**src/rtl/i2c_slave_mem.sv**
```systemverilog
// i2c_slave_mem: I2C target with a byte register file, auto-increment pointer and burst read/write.
// Optional glitch filter: define I2C_SLAVE_GLITCH_FILTER_EN to add a 3-sample majority filter per line.
// Ports:
//   clk        system clock (>= 16x SCL)
//   rst_n      synchronous active-low reset
//   scl_in     raw SCL pad input (asynchronous)
//   sda_in     raw SDA pad input (asynchronous)
//   sda_oe     1 = pull SDA low, 0 = release
//   busy       high from START until STOP
//   done       one-cycle pulse on STOP ending an addressed transaction
//   ack_err    STOP/START arrived mid-byte in an addressed transaction
//   wr_strobe  one-cycle pulse per committed register write
//   wr_idx     register index written (valid with wr_strobe)
//   wr_data    byte written (valid with wr_strobe)
module i2c_slave_mem #(
   parameter logic [6:0] SLAVE_ADDR = 7'h50,
   parameter int MEM_DEPTH = 16,
   localparam int PTR_W = $clog2(MEM_DEPTH)
) (
   input  logic             clk,
   input  logic             rst_n,
   input  logic             scl_in,
   input  logic             sda_in,
   output logic             sda_oe,
   output logic             busy,
   output logic             done,
   output logic             ack_err,
   output logic             wr_strobe,
   output logic [PTR_W-1:0] wr_idx,
   output logic [7:0]       wr_data
);
   localparam logic [3:0] IDLE      = 4'd0;
   localparam logic [3:0] ADDR      = 4'd1;
   localparam logic [3:0] ADDR_ACK  = 4'd2;
   localparam logic [3:0] PTR       = 4'd3;
   localparam logic [3:0] PTR_ACK   = 4'd4;
   localparam logic [3:0] WDATA     = 4'd5;
   localparam logic [3:0] WDATA_ACK = 4'd6;
   localparam logic [3:0] RDATA     = 4'd7;
   localparam logic [3:0] RACK      = 4'd8;
   localparam logic [3:0] IGNORE    = 4'd9;

   logic [7:0]       mem [MEM_DEPTH];
   logic [1:0]       scl_s, sda_s;
   logic             scl_l, sda_l, scl_p, sda_p;
   logic [3:0]       state, cnt;
   logic [7:0]       sr, rx_byte;
   logic [PTR_W-1:0] ptr, ptr_inc;
   logic             hit, scl_rise, scl_fall, start, stop, mid_byte;

`ifdef I2C_SLAVE_GLITCH_FILTER_EN
   logic [1:0] scl_f, sda_f;
   // Majority of the current and two previous samples: a 1-clk pulse never wins the vote.
   always_ff @(posedge clk)
      if (!rst_n) begin
         scl_f <= '1;
         sda_f <= '1;
         scl_l <= 1'b1;
         sda_l <= 1'b1;
      end else begin
         scl_f <= {scl_f[0], scl_s[1]};
         sda_f <= {sda_f[0], sda_s[1]};
         scl_l <= (scl_s[1] & scl_f[0]) | (scl_s[1] & scl_f[1]) | (scl_f[0] & scl_f[1]);
         sda_l <= (sda_s[1] & sda_f[0]) | (sda_s[1] & sda_f[1]) | (sda_f[0] & sda_f[1]);
      end
`else
   assign scl_l = scl_s[1];
   assign sda_l = sda_s[1];
`endif

   assign rx_byte  = {sr[6:0], sda_l};
   assign ptr_inc  = ptr + PTR_W'(1);
   assign scl_rise = scl_l & ~scl_p;
   assign scl_fall = ~scl_l & scl_p;
   assign start    = scl_l & scl_p & sda_p & ~sda_l;
   assign stop     = scl_l & scl_p & ~sda_p & sda_l;
   // STOP/START is always preceded by one SCL rise, so completed bits = cnt-1.
   assign mid_byte = hit && (state == PTR || state == WDATA || state == RDATA) && cnt >= 4'd2;

   always_ff @(posedge clk)
      if (!rst_n) begin
         scl_s     <= '1;
         sda_s     <= '1;
         scl_p     <= 1'b1;
         sda_p     <= 1'b1;
         state     <= IDLE;
         cnt       <= '0;
         sr        <= '0;
         ptr       <= '0;
         hit       <= 1'b0;
         sda_oe    <= 1'b0;
         busy      <= 1'b0;
         done      <= 1'b0;
         ack_err   <= 1'b0;
         wr_strobe <= 1'b0;
         wr_idx    <= '0;
         wr_data   <= '0;
         for (int i = 0; i < MEM_DEPTH; i++) mem[i] <= 8'(i);
      end else begin
         scl_s     <= {scl_s[0], scl_in};
         sda_s     <= {sda_s[0], sda_in};
         scl_p     <= scl_l;
         sda_p     <= sda_l;
         done      <= 1'b0;
         wr_strobe <= 1'b0;
         if (start) begin
            state   <= ADDR;
            cnt     <= '0;
            sda_oe  <= 1'b0;
            busy    <= 1'b1;
            ack_err <= mid_byte;
         end else if (stop) begin
            state   <= IDLE;
            cnt     <= '0;
            sda_oe  <= 1'b0;
            busy    <= 1'b0;
            done    <= hit;
            hit     <= 1'b0;
            ack_err <= ack_err | mid_byte;
         end else if (scl_rise) begin
            case (state)
               ADDR, PTR, WDATA: begin
                  sr  <= rx_byte;
                  cnt <= (cnt == 4'd7) ? 4'd0 : cnt + 4'd1;
                  if (cnt == 4'd7) begin
                     if (state == ADDR) begin
                        state <= (rx_byte[7:1] == SLAVE_ADDR) ? ADDR_ACK : IGNORE;
                        hit   <= hit | (rx_byte[7:1] == SLAVE_ADDR);
                     end else if (state == PTR) begin
                        ptr   <= rx_byte[PTR_W-1:0];
                        state <= PTR_ACK;
                     end else begin
                        mem[ptr]  <= rx_byte;
                        wr_strobe <= 1'b1;
                        wr_idx    <= ptr;
                        wr_data   <= rx_byte;
                        ptr       <= ptr_inc;
                        state     <= WDATA_ACK;
                     end
                  end
               end
               RDATA: cnt <= cnt + 4'd1;
               RACK:
                  if (sda_l) state <= IGNORE;
                  else begin
                     // Reload on the ACK rise so the next MSB is ready at the following fall.
                     ptr <= ptr_inc;
                     sr  <= mem[ptr_inc];
                     cnt <= 4'd1;
                  end
               default: ;
            endcase
         end else if (scl_fall) begin
            case (state)
               ADDR_ACK, PTR_ACK, WDATA_ACK:
                  // First fall starts the ACK slot, second fall ends it.
                  if (cnt == 4'd0) begin
                     sda_oe <= 1'b1;
                     cnt    <= 4'd1;
                  end else begin
                     cnt <= '0;
                     if (state == ADDR_ACK && sr[0]) begin
                        state  <= RDATA;
                        sr     <= mem[ptr];
                        sda_oe <= ~mem[ptr][7];
                     end else begin
                        state  <= (state == ADDR_ACK) ? PTR : WDATA;
                        sda_oe <= 1'b0;
                     end
                  end
               RDATA:
                  if (cnt == 4'd8) begin
                     sda_oe <= 1'b0;
                     state  <= RACK;
                     cnt    <= '0;
                  end else begin
                     sda_oe <= ~sr[6];
                     sr     <= {sr[6:0], 1'b0};
                  end
               RACK:
                  if (cnt == 4'd1) begin
                     sda_oe <= ~sr[7];
                     state  <= RDATA;
                     cnt    <= '0;
                  end
               default: ;
            endcase
         end
      end
endmodule

```
**config.mk**
```make
export PLATFORM = asap7
export DESIGN_NAME = i2c_slave_mem
export DESIGN_NICKNAME = d
export VERILOG_FILES = /design/src/rtl/i2c_slave_mem.sv
export SDC_FILE = /design/constraint.sdc
export NUM_CORES = 1
export LEC_CHECK = 0
export BUFFER_PORTS_ARGS = -buffer_cell BUFx2_ASAP7_75t_R
export CORE_MARGIN = 1
export CORE_UTILIZATION = 45
export CORNER = TC
export CTS_CLUSTER_DIAMETER = 25
export DETAILED_ROUTE_END_ITERATION = 7
export GPL_TIMING_DRIVEN = 0
export HOLD_SLACK_MARGIN = 3.0
export RECOVER_POWER = 25
export REMOVE_ABC_BUFFERS = 1
export SETUP_SLACK_MARGIN = 15.0
export SKIP_CTS_REPAIR_TIMING = 1
export SYNTH_ARGS = -nofsm -noshare
export SYNTH_HDL_FRONTEND = slang
export SYNTH_SLANG_ARGS = --single-unit
```
**constraint.sdc**
```tcl
# times in ps, capacitances in fF
create_clock -name clk -period 349 [get_ports clk]
set_clock_uncertainty 10 [all_clocks]
set_input_delay 69.8 -clock clk [delete_from_list [all_inputs] [get_ports clk]]
set_output_delay 69.8 -clock clk [all_outputs]
set_load 0.5 [all_outputs]
```
==> out/metrics.cfg <==
[outcome]
status=finished with violations
violations=negative setup slack

[setup_path]
path_delay_family=simple AND/OR/NAND/NOR gates
critical_path_class=reg2reg
worstSetupEndpointType=flip-flop
critPathRequiredTime_ps=420
worstRegToRegCells=8
arrival_ps=469
crit_fanout=8
reg2reg_to=sr[6]
slowest_stage=DFFHQNx3
cpPeakStageDelay_ps=87
cp-start-kind=flip-flop
rrSetupSlack_ps=-49
worst-path-buf-inv=1
reg2reg_from=ptr[1]
path_cells=BUFx24, OR3x2, XNOR2x1, OR3x1, AND3x1, OR3x1, OA211x2, OA211x2

[global_route]
grt_usage_pct=11.8
grt_max_degree=47
grt_pass1_vias=9832
gr-total-overflow=0
grt_pass1_wl_um=5880

[timing]
whs_ps=10.5
slew_viol_final=0
fin_crit_ps=398
fmax_ghz=2.51
postLayoutSetupSlackWorst_ps=-49.1
relSlewSlack_pct=23.2
rsz0062_at_grt=yes
tightest_slew_ps=246
setup_viol=120
period_share_pct=114
final_hold_viol_count=0

[logic_synthesis]
synth-seq-cells=176
seq_area_frac_synth_pct=34.1
synthFlopType=DFFHQNx1
syn_area_sq_um=150
synth.distinct_cells=39
netlist_instances=1256
yosys_warnings=1
async_reset_ff_share_pct=0
syn_avg_cell_area_sq_um=0.120

[clock_tree]
clockBufferDepth=2
cts.sinks=176
clk_latency_ps=90
cts.clk_slew.worst_paths_ps=18
h-tree-depth=4
cts_tree=done
numCtsBuffers=17
cts-root-buf=BUFx4

[die]
initial_core_util_pct=45.6
dieHeight_um=20.3
die_x_um=20.3
rows=67
core-area_sq_um=330
die_area_sq_um=411
ios=21

[placed_design]
port_buffers=20
gp_congestion=0.590
place_hpwl_um=2680

[power]
total_power_mw=1.28
p_leak_nw=205
swShare_pct=21.9
ir_drop_mv=3.38
sequentialPowerShare_pct=47.3
p_per_area_nw_per_um2=7440
clockPowerShare_pct=48.7
power.internal_mw=0.996
comb_power_share_pct=4.0
p_switching_mw=0.280

[final_layout]
final_nets=1313
antenna_cells=0
fill_cells=1708
area_delta_synth_final_pct=13.9
final_layout_size_suffix_gt1_share_pct=36.7

[drt]
num_vias=12500
firstDrtPassIters=4
routed_wl_um=4370
drt-initial-drc-count=421
drc_errors=0
antenna_left=0
drt-wirelength-per-cell_um=3.00
viasPerCell=8.57

[hold_path]
holdCritStartpoint=scl_in
min_path_cells=3
hold_path_end=scl_s[0]
hold_path_class=in2reg

[run]
maxCapViolations=0

flip-flops by register name, indices dropped and copies added (netlist names), named ones only:
| name | cells |
|---|---|
| wr_data | 8 |
| scl_p | 1 |
| sda_oe | 1 |
| ack_err | 1 |
| cnt | 4 |
| done | 1 |
| wr_idx | 4 |
| sda_p | 1 |
| sr | 8 |
| sda_s | 2 |
| scl_s | 2 |
| ptr | 4 |
| hit | 1 |
| state | 4 |
| busy | 1 |
| mem | 128 |
| wr_strobe | 1 |
tightest hold or removal path, cell delays in order:
cell	delay, ps
BUFx2	15
BUFx2	17
OR2x2	21
cell usage after synthesis (28+ instances only):
| master | n | share of area (%) |
|---|---|---|
| BUFx2 | 93 | 4.5 |
| OA21x2 | 32 | 2.2 |
| OR3x1 | 125 | 7.3 |
| AO21x1 | 57 | 3.3 |
| OAI21x1 | 61 | 4.7 |
| AND2x2 | 29 | 1.7 |
| DFFHQNx1 | 176 | 34 |
| OA211x2 | 162 | 13 |
| AND3x1 | 94 | 5.5 |
| NAND2x1 | 175 | 10 |
| INVx1 | 116 | 3.4 |
| AOI21x1 | 28 | 2.2 |
placed cells by master (no fill, tap or decap), types with 22 or more instances in the layout:
master	count
OA211x2	162
DFFHQNx1	159
AND2x2	24
OA21x2	32
OAI21x1	61
AO21x1	57
NAND2x1	168
BUFx3	87
BUFx2	22
OR3x1	124
INVx1	107
AOI21x1	28
AND3x1	88
kinds of logic (layout without fill, tap and decap cells):
group	count (synthesis)	after routing	share of synthesized area, %
AO/OA/AOI/OAI	363	363	27.1
flip-flops	176	176	34.1
AND/OR/NAND/NOR	483	485	28.9
buffers and inverters	228	289	9.27
XOR/XNOR	5	8	0.562
adder cells (fa/ha/maj)	1	1	0.0872
per-stage QoR:
step | TNS (ps) | util, % | std cells | instance area (sq um) | setup WS [ps]
6_report | -2188 | 51.9 | 1456 | 171 | -49.1
5_1_grt | -3181 | 51.9 | 1456 | 171 | -54.5
4_1_cts | -31932 | 47.7 | 1345 | 158 | -295
3_5_place_dp | -30783 | 45.7 | 1313 | 151 | -287
3_3_place_gp | -73942 | 44.6 | 1302 | 147 | -605
2_1_floorplan | -52413 | - | 1148 | 142 | -466
power by group through the flow:
| stage | Combinational [mW] | Sequential, mW | Clock (mW) |
|---|---|---|---|
| after floorplan | 0.0251 | 0.625 | 0 |
| after global placement | 0.0369 | 0.627 | 0 |
| after detailed placement | 0.0416 | 0.627 | 0 |
| after CTS | 0.0417 | 0.606 | 0.622 |
| after global routing | 0.0528 | 0.602 | 0.639 |
| final | 0.0511 | 0.603 | 0.622 |
layer usage:
metal / global-route usage, % / wire length, um / up-vias
M7: 0 / 0 / -
M6: 0 / 0 / 0
M5: 1.65 / 50 / 0
M4: 2.92 / 520 / 54
M3: 22.9 / 2110 / 938
M2: 29.8 / 1690 / 6967
M1: - / - / 4523
worst max path at each step:
stage          slack (ps)    from  cells past startpoint  endpoint
2_1_floorplan        -466  ptr[1]                      7     sr[7]
3_3_place_gp         -605  ptr[1]                      7     sr[7]
3_5_place_dp         -287  ptr[0]                      7     sr[2]
4_1_cts              -295  ptr[0]                      7     sr[2]
5_1_grt               -55  ptr[1]                      8     sr[2]
6_report              -49  ptr[1]                      8     sr[6]
cell type report:
class	instances	area [sq um]	area share, %
multi-input combinational	857	87.8	51.2
sequential	176	51.6	30.1
timing repair buffer	136	15.7	9.13
clock buffer	26	6.07	3.54
inverter	120	5.73	3.34
tap	134	3.91	2.28
clock inverter	6	0.539	0.315
timing repair inverter	1	0.117	0.0680
Power figures use the tool's default switching activity.
